$ cat src/rtl/video_timing_gen.sv
// Raster timing generator: sync pulses, data enable, pixel coordinates, line/frame strobes and early fetch request.
// Define VIDEO_TIMING_TEST_PATTERN_EN to add the 12-bit colour-bar output rgb.
module video_timing_gen #(
   parameter int H_ACTIVE  = 640,
   parameter int H_FP      = 16,
   parameter int H_SYNC    = 96,
   parameter int H_BP      = 48,
   parameter int V_ACTIVE  = 480,
   parameter int V_FP      = 10,
   parameter int V_SYNC    = 2,
   parameter int V_BP      = 33,
   parameter int CNT_WIDTH = 10,
   parameter bit SYNC_POL  = 1'b0
) (
   input  logic                 clock_in,
   input  logic                 reset,
   input  logic                 enable,
   output logic                 hsync,
   output logic                 vsync,
   output logic                 active,
   output logic [CNT_WIDTH-1:0] pos_x,
   output logic [CNT_WIDTH-1:0] pos_y,
   output logic                 line_start,
   output logic                 frame_start,
   output logic                 fetch_req
`ifdef VIDEO_TIMING_TEST_PATTERN_EN
   ,
   output logic [11:0]          rgb
`endif
);

   localparam int H_TOTAL  = H_ACTIVE + H_FP + H_SYNC + H_BP;
   localparam int V_TOTAL  = V_ACTIVE + V_FP + V_SYNC + V_BP;
   localparam int HS_START = H_ACTIVE + H_FP;
   localparam int HS_END   = H_ACTIVE + H_FP + H_SYNC;
   localparam int VS_START = V_ACTIVE + V_FP;
   localparam int VS_END   = V_ACTIVE + V_FP + V_SYNC;
   localparam int BAR_W    = (H_ACTIVE / 8 > 0) ? H_ACTIVE / 8 : 1;

   localparam logic [CNT_WIDTH-1:0] H_LAST = CNT_WIDTH'(H_TOTAL - 1);
   localparam logic [CNT_WIDTH-1:0] V_LAST = CNT_WIDTH'(V_TOTAL - 1);

   logic [CNT_WIDTH-1:0] next_x;
   logic [CNT_WIDTH-1:0] next_y;
   logic [CNT_WIDTH-1:0] after_x;
   logic [CNT_WIDTH-1:0] after_y;
   logic                 next_active;
   logic                 next_hsync_on;
   logic                 next_vsync_on;

   function automatic logic in_visible(input logic [CNT_WIDTH-1:0] x,
                                       input logic [CNT_WIDTH-1:0] y);
      return (int'(x) < H_ACTIVE) && (int'(y) < V_ACTIVE);
   endfunction

   // Decode the position about to be entered (next) and the one after it (after),
   // so every registered output lines up with the coordinates it is shown with.
   always_comb begin
      next_x  = (pos_x == H_LAST) ? '0 : pos_x + 1'b1;
      next_y  = pos_y;
      if (pos_x == H_LAST) begin
         next_y = (pos_y == V_LAST) ? '0 : pos_y + 1'b1;
      end
      after_x = (next_x == H_LAST) ? '0 : next_x + 1'b1;
      after_y = next_y;
      if (next_x == H_LAST) begin
         after_y = (next_y == V_LAST) ? '0 : next_y + 1'b1;
      end
      next_active   = in_visible(next_x, next_y);
      next_hsync_on = (int'(next_x) >= HS_START) && (int'(next_x) < HS_END);
      next_vsync_on = (int'(next_y) >= VS_START) && (int'(next_y) < VS_END);
   end

   always_ff @(posedge clock_in) begin
      if (reset) begin
         pos_x       <= H_LAST;
         pos_y       <= V_LAST;
         hsync       <= ~SYNC_POL;
         vsync       <= ~SYNC_POL;
         active      <= 1'b0;
         line_start  <= 1'b0;
         frame_start <= 1'b0;
         fetch_req   <= 1'b0;
      end else if (enable) begin
         pos_x       <= next_x;
         pos_y       <= next_y;
         hsync       <= next_hsync_on ? SYNC_POL : ~SYNC_POL;
         vsync       <= next_vsync_on ? SYNC_POL : ~SYNC_POL;
         active      <= next_active;
         line_start  <= (next_x == '0);
         frame_start <= (next_x == '0) && (next_y == '0);
         fetch_req   <= in_visible(after_x, after_y);
      end
   end

`ifdef VIDEO_TIMING_TEST_PATTERN_EN
   logic [11:0] next_rgb;

   // Eight equal-width bars across the visible width; black outside the visible area.
   always_comb begin
      next_rgb = 12'h000;
      if (next_active) begin
         case (int'(next_x) / BAR_W)
            0:       next_rgb = 12'hFFF;
            1:       next_rgb = 12'hFF0;
            2:       next_rgb = 12'h0FF;
            3:       next_rgb = 12'h0F0;
            4:       next_rgb = 12'hF0F;
            5:       next_rgb = 12'hF00;
            6:       next_rgb = 12'h00F;
            default: next_rgb = 12'h000;
         endcase
      end
   end

   always_ff @(posedge clock_in) begin
      if (reset) begin
         rgb <= 12'h000;
      end else if (enable) begin
         rgb <= next_rgb;
      end
   end
`endif

endmodule

$ cat config.mk
export PLATFORM = asap7
export DESIGN_NAME = video_timing_gen
export DESIGN_NICKNAME = d
export VERILOG_FILES = /design/src/rtl/video_timing_gen.sv
export SDC_FILE = /design/constraint.sdc
export NUM_CORES = 1
export LEC_CHECK = 0
export BUFFER_PORTS_ARGS = -buffer_cell BUFx3_ASAP7_75t_R
export CORE_ASPECT_RATIO = 0.9
export CORE_MARGIN = 1
export CORE_UTILIZATION = 60
export CORNER = TC
export CTS_BUF_LIST = BUFx8_ASAP7_75t_R
export DETAILED_ROUTE_END_ITERATION = 7
export HOLD_SLACK_MARGIN = 12.0
export PLACE_DENSITY_LB_ADDON = 0.08
export SYNTH_ARGS = -nofsm -noshare
export SYNTH_HDL_FRONTEND = slang
export SYNTH_SLANG_ARGS = --single-unit
export TNS_END_PERCENT = 50
$ cat constraint.sdc
# times in ps, capacitances in fF
create_clock -name clock_in -period 500 [get_ports clock_in]
set_input_delay 75 -clock clock_in [delete_from_list [all_inputs] [get_ports clock_in]]
set_output_delay 75 -clock clock_in [all_outputs]
set_load 3 [all_outputs]
### Yosys cells after proc, flatten, opt, wreduce, memory -nomap -nowiden

Index checks and enable logic that the tools add are counted.

| word-level totals | value |
|---|---|
| bits in registers | 26 |
| output and inout bits | 26 |

| cells by class | value |
|---|---|
| add/subtract/negate cells | 4 |
| order comparisons | 8 |
| equality and inequality tests | 4 |
| muxes and demuxes | 8 |
| reduce and logical (&&, ||, !) cells | 7 |

Operator list:

| cell | count |
|---|---|
| $mux W10 | 6 |
| $add A10 B1 Y10 const B | 4 |
| $eq A10 B10 Y1 const B | 4 |
| $lt A10 B10 Y1 const B | 3 |
| $lt A10 B9 Y1 const B | 3 |
| $logic_not A10 Y1 | 2 |
| $ge A10 B10 Y1 const B | 1 |
| $ge A10 B9 Y1 const B | 1 |
| $logic_and A1 B1 Y1 | 5 |
| $mux W1 | 2 |

### Longest topological paths before layout

Gate-level depths: netlist (run 1).

| depth | value |
|---|---|
| depth in word-level cells | 8 |
| gate-level depth with buffers | 9 |

### Least setup slack after synthesis (run 1)

OpenSTA, ideal clock, no wires.

| timing path | value |
|---|---|
| path type | register to register |
| start | reg pos_x[2] |
| end | reg fetch_req |
| library setup time | 5.2 ps |
| arrival | 354.3 ps |
| slack | 140.5 ps |
| stages on the path, launching flop included | 8 |
| buffers on the path | 0 |
| clock period less this slack | 359.5 ps |
| cells stage by stage | DFFHQNx1 -> OR5x2 -> OR4x1 -> OA21x2 -> OR5x1 -> OR5x1 -> OA211x2 -> AO31x2 |

| on the way | value |
|---|---|
| word-level cells in the longest chain between the ends | 7 |
| elaborated cells between the ends (all ways) | 14 |
| classes of those cells | add/sub: 3; order compare: 2; eq/ne: 3; mux: 5; reduce/logical: 1 |

RTL lines:

| item | RTL line | source |
|---|---|---|
| start: declaration | 21 | `output logic [CNT_WIDTH-1:0] pos_x,` |
| start signal: assignment | 85 | `pos_x <= next_x;` |
| parallel branches: the longest is 6 deep, another holds $add A10 B1 Y10 | -- |  |
| $logic_and A1 B1 Y1 (*) | 53 | `return (int'(x) < H_ACTIVE) && (int'(y) < V_ACTIVE);` |
| end signal: assignment | 92 | `fetch_req <= in_visible(after_x, after_y);` |
| end: declaration | 25 | `output logic fetch_req` |

Every way passes the cells marked *.
A chain may end at the register's enable or synchronous reset.

### Worst setup path in the final report (run 1)

| timing path | value |
|---|---|
| start | reg pos_x[2] |
| end | reg frame_start |

| on the way | value |
|---|---|
| word-level cells in the longest chain between the ends | 4 |
| elaborated cells between the ends (all ways) | 7 |
| classes of those cells | add/sub: 1; eq/ne: 1; mux: 2; reduce/logical: 3 |

RTL lines:

| item | RTL line | source |
|---|---|---|
| $add A10 B1 Y10 or $eq A10 B10 Y1 (tied branches) | 59, 61 |  |
| $mux W10, on equally long branches | 59, 61 |  |
| $logic_not A10 Y1 | 91 | `frame_start <= (next_x == '0) && (next_y == '0);` |
| $logic_and A1 B1 Y1 (*) | 91 |  |
| end signal: assignment | 91 |  |
| end: declaration | 24 | `output logic frame_start,` |

Every way passes the cells marked *; elsewhere a longest branch is shown, timed or not.

==> run summary, run 1 <==
Via Count = 2252
Setup Skew = 2.29 ps
Die X = 9.28 um
critical path class = flip-flop to flip-flop
clock buffer count from CTS = 3
Post-CTS Hold Buffers = 0
critical path endpoint category = flip-flop
P_int = 131 uW
CTS-repair resized insts = 0
area delta synth->final = 11.5%
Slew @ Worst Pin = 136 ps
drt total wl = 578 um
Fill cells = 252
Worst-path clk slew = 19 ps
status = completed
Rows = 23
I/O Buffers = 28
max cap viols = 0
worst flop-to-flop path startpoint = pos_x[2]
Antenna Nets Post-Route = 0
worst setup margin = 93.3 ps
CTS Root Cell = BUFx8
Sequential Power Share = 38.1%
Net Switching = 68.6 uW
largest net degree at the start of global routing = 25
DR pass1 iterations = 3
library cells used by synthesis = 34
routability cong. = 0.532
nets = 269
pre-CTS WS = 97.5 ps
first-pass GRT wire length = 941 um
Hold Vio Cnt, Final = 0
Critical Path AT = 442 ps
Sink Count = 26
Pwr per Cell Area = 6240 nW/um^2
Post-CTS Setup Bufs = 0
Final period util = 81.3%
post-synthesis instance area = 28.7 um^2
Die Area = 79.4 um^2
Fin Setup TNS = 0 ps
Final Setup Violations = 0
Vias/cell = 7.24
mean post-synth cell area = 0.116 um^2
Starting Density = 63.8%
Setup crit end = frame_start
gr ovfl total = 0
Syn Nets = 250
Switching Fraction = 34.4%
Placed Cells = 307
CTS tree = built
DRT iter0 DRCs = 38
FMAX = 2460 MHz
HPWL Detailed = 430 um
commonest non-fill, non-tap cells in the layout = INVx1 (32), BUFx3 (28), DFFHQNx1 (26), AO21x1 (24)
unrepaired setup endpoints after global routing = no
# IOs = 29
vias in the first global route = 2030
Critical path origin = pos_x[2]
# DRC = 0
Skew-Pair Late Insertion Delay = 47 ps
final slew viol count = 0
total power = 199 uW
Peak supply drop = 2910 uV
asr flop ratio synth = 0%
Layout Cells excl Fill = 311
layout cell share with drive strength beyond 1 = 32.8%
Clock Power Share = 23.7%
Mapped Cells = 247
ant diodes = 0
worst path required time = 535 ps
Seq/Total Area, Yosys = 26.5%
Lkg Pwr = 0.0295 uW
crit path time final = 407 ps
Ys Warns = 1
htree depth = 1
Yosys reg bits = 26
Core Area = 44.9 um^2
Slew headroom = 57.6%
Min-Delay Path Class = input pin to flip-flop
crit path max fanout = 14
maximum root-to-sink buffer count = 2
R2R setup slack = 93 ps
die height = 8.56 um
Setup crit start kind = flip-flop
GRT Total Usage = 8.85%
worst flop-to-flop path endpoint = frame_start
Logic pwr share = 38.2%
predominant post-synthesis flop cell = DFFHQNx1
R2R depth = 7
most common library cell in the layout ignoring fill and taps = INVx1
WL/cell = 1.86 um
[metal layers]
| layer | up-vias | wire [um] | share of wire, % | global-route usage [%] |
|---|---|---|---|---|
| M1 | 901 | - | - | - |
| M2 | 1148 | 222 | 38 | 22.0 |
| M3 | 180 | 269 | 47 | 16.7 |
| M4 | 23 | 72 | 12 | 2.20 |
| M5 | 0 | 14 | 2.4 | 2.00 |
| M6 | 0 | 0 | 0 | 0 |
| M7 | - | 0 | 0 | 0 |
[cell type report]
cell class | instances | area, um^2 | area share, %
multi-input cells | 175 | 18.5 | 57.8
flip-flops and latches | 26 | 7.58 | 23.7
repair buffers | 28 | 2.45 | 7.67
inverters | 32 | 1.40 | 4.38
well taps | 46 | 1.34 | 4.20
clock buffers | 4 | 0.700 | 2.19
[state kept, by name, summed over array words and instances (netlist names)]
signal,cells
pos_x,10
pos_y,10
active,1
fetch_req,1
frame_start,1
hsync,1
line_start,1
vsync,1
[cell usage after synthesis (6+ instances only)]
| master | n | area [um^2] |
|---|---|---|
| OR5x1 | 9 | 1.05 |
| BUFx2 | 10 | 0.729 |
| OR2x2 | 12 | 1.05 |
| AND3x1 | 7 | 0.612 |
| XNOR2x2 | 7 | 1.12 |
| NAND2x1 | 17 | 1.49 |
| DFFHQNx1 | 26 | 7.58 |
| OA211x2 | 10 | 1.17 |
| NOR2x1 | 17 | 1.49 |
| AND2x2 | 14 | 1.22 |
| OR4x1 | 9 | 0.919 |
| INVx1 | 32 | 1.40 |
| AO21x1 | 24 | 2.10 |
| OR3x1 | 12 | 1.05 |
| AND4x1 | 6 | 0.612 |
[power groups by stage]
| stage | Clock (uW) | Sequential, uW | Combinational (uW) |
|---|---|---|---|
| CTS | 47.5 | 75.9 | 75.7 |
| global route | 49.0 | 76.4 | 79.0 |
| global placement | 0 | 77.9 | 75.4 |
| floorplan | 0 | 74.4 | 69.7 |
| detailed placement | 0 | 78.1 | 75.4 |
| finish | 47.3 | 75.9 | 76.1 |
[cell families (layout without fill, tap and decap cells)]
logic type	after synthesis	after routing	share of synthesized area, %
buffers and inverters	46	64	9.06
and+or+nand+nor	112	112	38.4
AOI/OAI and AO/OA	55	55	21.6
xor gates and xnor gates	8	8	4.48
DFF	26	26	26.5
[worst min path at each step]
| stage | from | end | cells after the start |
|---|---|---|---|
| global placement | vsync | vsync | 2 |
| global route | reset | pos_x[5] | 2 |
| finish | reset | pos_x[5] | 2 |
| floorplan | hsync | hsync | 2 |
| detailed placement | hsync | hsync | 2 |
| CTS | reset | pos_x[5] | 2 |
[worst max-delay path, stage by stage, from the launching register on]
cell	delay, ps
DFFHQNx1	74
OR5x2	88
NOR3x1	46
AND3x1	46
AO32x1	28
AND5x1	44
AND5x1	43
OA21x2	22
[through the flow]
| stage | cell area [um^2] | hold WS (ps) | utilization (%) |
|---|---|---|---|
| floorplan | 28.6 | 66.6 | - |
| global placement | 31.2 | 68.7 | 69.5 |
| detailed placement | 31.2 | 69.7 | 69.5 |
| CTS | 31.9 | 52.4 | 71.1 |
| global route | 31.9 | 54.9 | 71.1 |
| finish | 31.9 | 52.3 | 71.1 |
Note: power is estimated with default switching activity, not from simulation.
==> run 2, diff against run 1 <==
--- a/config.mk
+++ b/config.mk
@@ -8,7 +8,7 @@
 export BUFFER_PORTS_ARGS = -buffer_cell BUFx3_ASAP7_75t_R
 export CORE_ASPECT_RATIO = 0.9
 export CORE_MARGIN = 1
-export CORE_UTILIZATION = 60
+export CORE_UTILIZATION = 54
 export CORNER = TC
 export CTS_BUF_LIST = BUFx8_ASAP7_75t_R
 export DETAILED_ROUTE_END_ITERATION = 7
==> constraint.sdc (replaced) <==
# times in ps, capacitances in fF
create_clock -name clock_in -period 360 [get_ports clock_in]
set_input_delay 54 -clock clock_in [delete_from_list [all_inputs] [get_ports clock_in]]
set_output_delay 54 -clock clock_in [all_outputs]
set_load 3 [all_outputs]
==> run summary, run 2 (same netlist as run 1, synthesis figures left out) <==
htree depth = 1
Die Area = 86.2 um^2
Sink Count = 26
Final Setup Violations = 0
worst path required time = 403 ps
Switching Fraction = 34.6%
Die X = 9.68 um
Lkg Pwr = 0.0328 uW
Setup Skew = 2.46 ps
nets = 292
Post-CTS Hold Buffers = 0
Via Count = 2391
HPWL Detailed = 484 um
Starting Density = 55.7%
Net Switching = 96.6 uW
Fin Setup TNS = 0 ps
routed length on M3 = 292 um
unrepaired setup endpoints after global routing = no
Rows = 25
Peak supply drop = 2550 uV
Antenna Nets Post-Route = 0
DR pass1 iterations = 3
Logic pwr share = 44.5%
max cap viols = 0
I/O Buffers = 28
DRT iter0 DRCs = 53
pre-CTS WS = 7.39 ps
# IOs = 29
Crit path top cell by count = OA211x2
Pwr per Cell Area = 8220 nW/um^2
Slew @ Worst Pin = 72.1 ps
CP peak stage delay = 67 ps
ant diodes = 0
Slowest-stage cell, CP = OR5x2
WL/cell = 1.83 um
CTS tree = built
M2 WL = 242 um
fin area = 33.9 um^2
M4 Wirelength = 69 um
Vias/cell = 7.09
biggest regs = pos_x (10), pos_y (10)
post-place instance area = 33.4 um^2
Cell Chain, Critical Path = OR5x2 -> OR4x1 -> OA21x2 -> OR5x1 -> OA211x2 -> AO21x1 -> OA211x2
first-pass GRT wire length = 975 um
largest net degree at the start of global routing = 25
final slew viol count = 0
most common library cell in the layout ignoring fill and taps = BUFx3
P_int = 182 uW
worst setup margin = 7.02 ps
crit path max fanout = 5
routability cong. = 0.550
critical path endpoint category = flip-flop
post-layout util = 66.0%
Setup crit start kind = flip-flop
Worst-path clk slew = 18 ps
Clock Power Share = 19.7%
FMAX = 2830 MHz
Core Area = 51.4 um^2
Slew headroom = 77.5%
GRT Total Usage = 9.04%
status = completed
CTS Root Cell = BUFx8
vias in the first global route = 2173
# DRC = 0
Final period util = 98.1%
crit path time final = 353 ps
drt total wl = 618 um
worst hold slack = 31.0 ps
CTS-repair resized insts = 0
area delta synth->final = 18.3%
maximum root-to-sink buffer count = 2
Skew-Pair Late Insertion Delay = 47 ps
Min-Delay Path Class = input pin to flip-flop
gr ovfl total = 0
die height = 8.91 um
layout cell share with drive strength beyond 1 = 38.0%
clock buffer count from CTS = 3
Sequential Power Share = 35.7%
Hold Vio Cnt, Final = 0
critical path class = flip-flop to flip-flop
commonest non-fill, non-tap cells in the layout = BUFx3 (51), INVx1 (32), DFFHQNx1 (26), AO21x1 (24)
Critical Path AT = 396 ps
Post-CTS Setup Bufs = 0
==> run 2: cell types whose count changed in the layout (fill, tap and decap cells not counted), sizes merged <==
cell,delta
BUF,+22
==> run 2: final timing paths <==
kind	startpoint	end	slack [ps]	cells after the start
max	pos_x[2]	active	7	7
min	reset	pos_x[5]	31	2
max reg2reg	pos_x[2]	active	7	7
min reg2reg	vsync	vsync	69	2
==> run 2: routing by layer <==
layer / global-route usage [%] / share of wire (%) / up-vias
M1: - / - / 946
M2: 22.3 / 39 / 1275
M3: 17.2 / 47 / 152
M4: 1.96 / 11 / 18
M5: 2.46 / 2.1 / 0
M6: 0 / 0 / 0
M7: 0 / 0 / -
==> run 2: worst max-delay path: cells and delay by family, from the launching register on <==
family | cells | cell delay, ps
and+or+nand+nor | 3 | 163
AOI/OAI and AO/OA | 4 | 126
DFF | 1 | 59
==> run 2: area by class of cell <==
type | instances | area (um^2)
Multi-Input combinational cell | 175 | 18.5
Tap cell | 50 | 1.46
Clock buffer | 3 | 0.525
Sequential cell | 26 | 7.58
Timing Repair Buffer | 51 | 4.46
Fill cell | 310 | 17.5
Inverter | 32 | 1.40
==> run 2: per-stage QoR <==
| step | instances | power [uW] |
|---|---|---|
| floorplan | 247 | 200 |
| global placement | 334 | 226 |
| detailed placement | 334 | 226 |
| CTS | 337 | 279 |
| global route | 337 | 286 |
| finish | 337 | 279 |
==> run 2: power by group through the flow <==
stage | clock [uW] | combinational, uW | sequential, uW
2_1_floorplan | 0 | 96.8 | 103
3_3_place_gp | 0 | 123 | 103
3_5_place_dp | 0 | 124 | 103
4_1_cts | 55.6 | 124 | 99.6
5_1_grt | 57.1 | 129 | 99.8
6_report | 55.0 | 124 | 99.6
==> run 3, diff against run 2 <==
--- a/config.mk
+++ b/config.mk
@@ -8,9 +8,8 @@
 export BUFFER_PORTS_ARGS = -buffer_cell BUFx3_ASAP7_75t_R
 export CORE_ASPECT_RATIO = 0.9
 export CORE_MARGIN = 1
-export CORE_UTILIZATION = 54
+export CORE_UTILIZATION = 53
 export CORNER = TC
-export CTS_BUF_LIST = BUFx8_ASAP7_75t_R
 export DETAILED_ROUTE_END_ITERATION = 7
 export HOLD_SLACK_MARGIN = 12.0
 export PLACE_DENSITY_LB_ADDON = 0.08
==> run summary, run 3 (same netlist as run 1, synthesis figures left out) <==
status = completed
crit path time final = 354 ps
final slew viol count = 0
I/O Buffers = 28
max cap viols = 0
Skew-Pair Late Insertion Delay = 52 ps
first-pass GRT wire length = 1020 um
Layout Cells excl Fill = 338
htree depth = 1
area delta synth->final = 17.6%
Pwr per Cell Area = 7620 nW/um^2
gr ovfl total = 0
M4 Wirelength = 60 um
Peak supply drop = 2360 uV
CTS Root Cell = BUFx2
Sink Count = 26
Lkg Pwr = 0.0325 uW
# IOs = 29
Vias/cell = 7.11
Fill cells = 310
Slew headroom = 77.3%
most common library cell in the layout ignoring fill and taps = BUFx3
# DRC = 0
Post-CTS Hold Buffers = 0
total power = 257 uW
drt total wl = 618 um
multi-input logic area = 18.5 um^2
M2 WL = 264 um
Via Count = 2404
CTS tree = built
Setup Skew = 5.51 ps
Min-Delay Path Class = input pin to flip-flop
worst path required time = 402 ps
Final period util = 98.3%
critical path class = flip-flop to flip-flop
worst hold slack = 23.5 ps
WL/cell = 1.83 um
clock buffer count from CTS = 3
Die X = 9.75 um
FMAX = 2830 MHz
unrepaired setup endpoints after global routing = no
Starting Density = 55.0%
biggest regs = pos_x (10), pos_y (10)
post-layout util = 64.6%
commonest non-fill, non-tap cells in the layout = BUFx3 (52), INVx1 (32), DFFHQNx1 (26), AO21x1 (24)
WHS Path Cells = 2
ant diodes = 0
R2R setup slack = 6 ps
Slew @ Worst Pin = 72.6 ps
R2R depth = 8
Post-CTS Setup Bufs = 0
DR pass1 iterations = 3
Fin Setup TNS = 0 ps
CTS-repair resized insts = 0
Setup crit start kind = flip-flop
Placed Cells = 335
vias in the first global route = 2139
Hold Vio Cnt, Final = 0
GRT Total Usage = 8.99%
Worst-path clk slew = 42 ps
Antenna Nets Post-Route = 0
crit path max fanout = 10
layout cell share with drive strength beyond 1 = 38.2%
critical path endpoint category = flip-flop
DRT iter0 DRCs = 66
die height = 8.97 um
Critical Path AT = 396 ps
Core Area = 52.1 um^2
Reg area = 7.58 um^2
Final Setup Violations = 0
nets = 293
largest net degree at the start of global routing = 24
routed length on M3 = 279 um
Die Area = 87.5 um^2
Rows = 25
HPWL Detailed = 487 um
routability cong. = 0.564
maximum root-to-sink buffer count = 2
## run 3: cell count changes in the layout (fill, tap and decap cells not counted), sizes merged
| cell | previous run | this run |
|---|---|---|
| BUF | 54 | 55 |
## run 3: worst max-delay path, stage by stage (launching register included)
cell,delay [ps]
DFFHQNx1,64
OR5x2,69
BUFx3,33
OR5x1,49
AND4x1,22
XNOR2x2,30
AND4x1,30
OA211x2,28
AO31x2,21
## run 3: worst paths after layout
check / startpoint / end
min: reset / pos_x[5]
max: pos_x[4] / fetch_req
min reg2reg: hsync / hsync
max reg2reg: pos_x[4] / fetch_req
## run 3: power breakdown
part           internal [uW]  leakage [uW]  switching, uW  total [uW]
logic                   59.0        0.0265           64.5         124
registers               93.6       0.00572           5.48        99.1
clock network           8.78      0.000205           25.3        34.1
## run 3: area by class of cell
cell class / count / share of cell area (%)
Tap cell: 50 / 4.33
Timing Repair Buffer: 52 / 13.5
Sequential cell: 26 / 22.5
Inverter: 32 / 4.16
Clock buffer: 3 / 0.649
Multi-Input combinational cell: 175 / 54.8
## run 3: layer usage
metal / up-vias / part of all wire [%] / GRT usage [%]
M6: 0 / 0 / 0
M3: 164 / 45 / 16.5
M7: - / 0 / 0
M2: 1270 / 43 / 22.8
M5: 0 / 2.3 / 2.41
M4: 22 / 9.7 / 1.79
M1: 948 / - / -
## run 3: stage by stage
stage / area (um^2) / worst slack, ps
5_1_grt: 33.7 / 0.520
6_report: 33.7 / 6.05
3_5_place_dp: 33.5 / 9.11
4_1_cts: 33.7 / 7.22
3_3_place_gp: 33.5 / 13.0
2_1_floorplan: 28.6 / 0.527
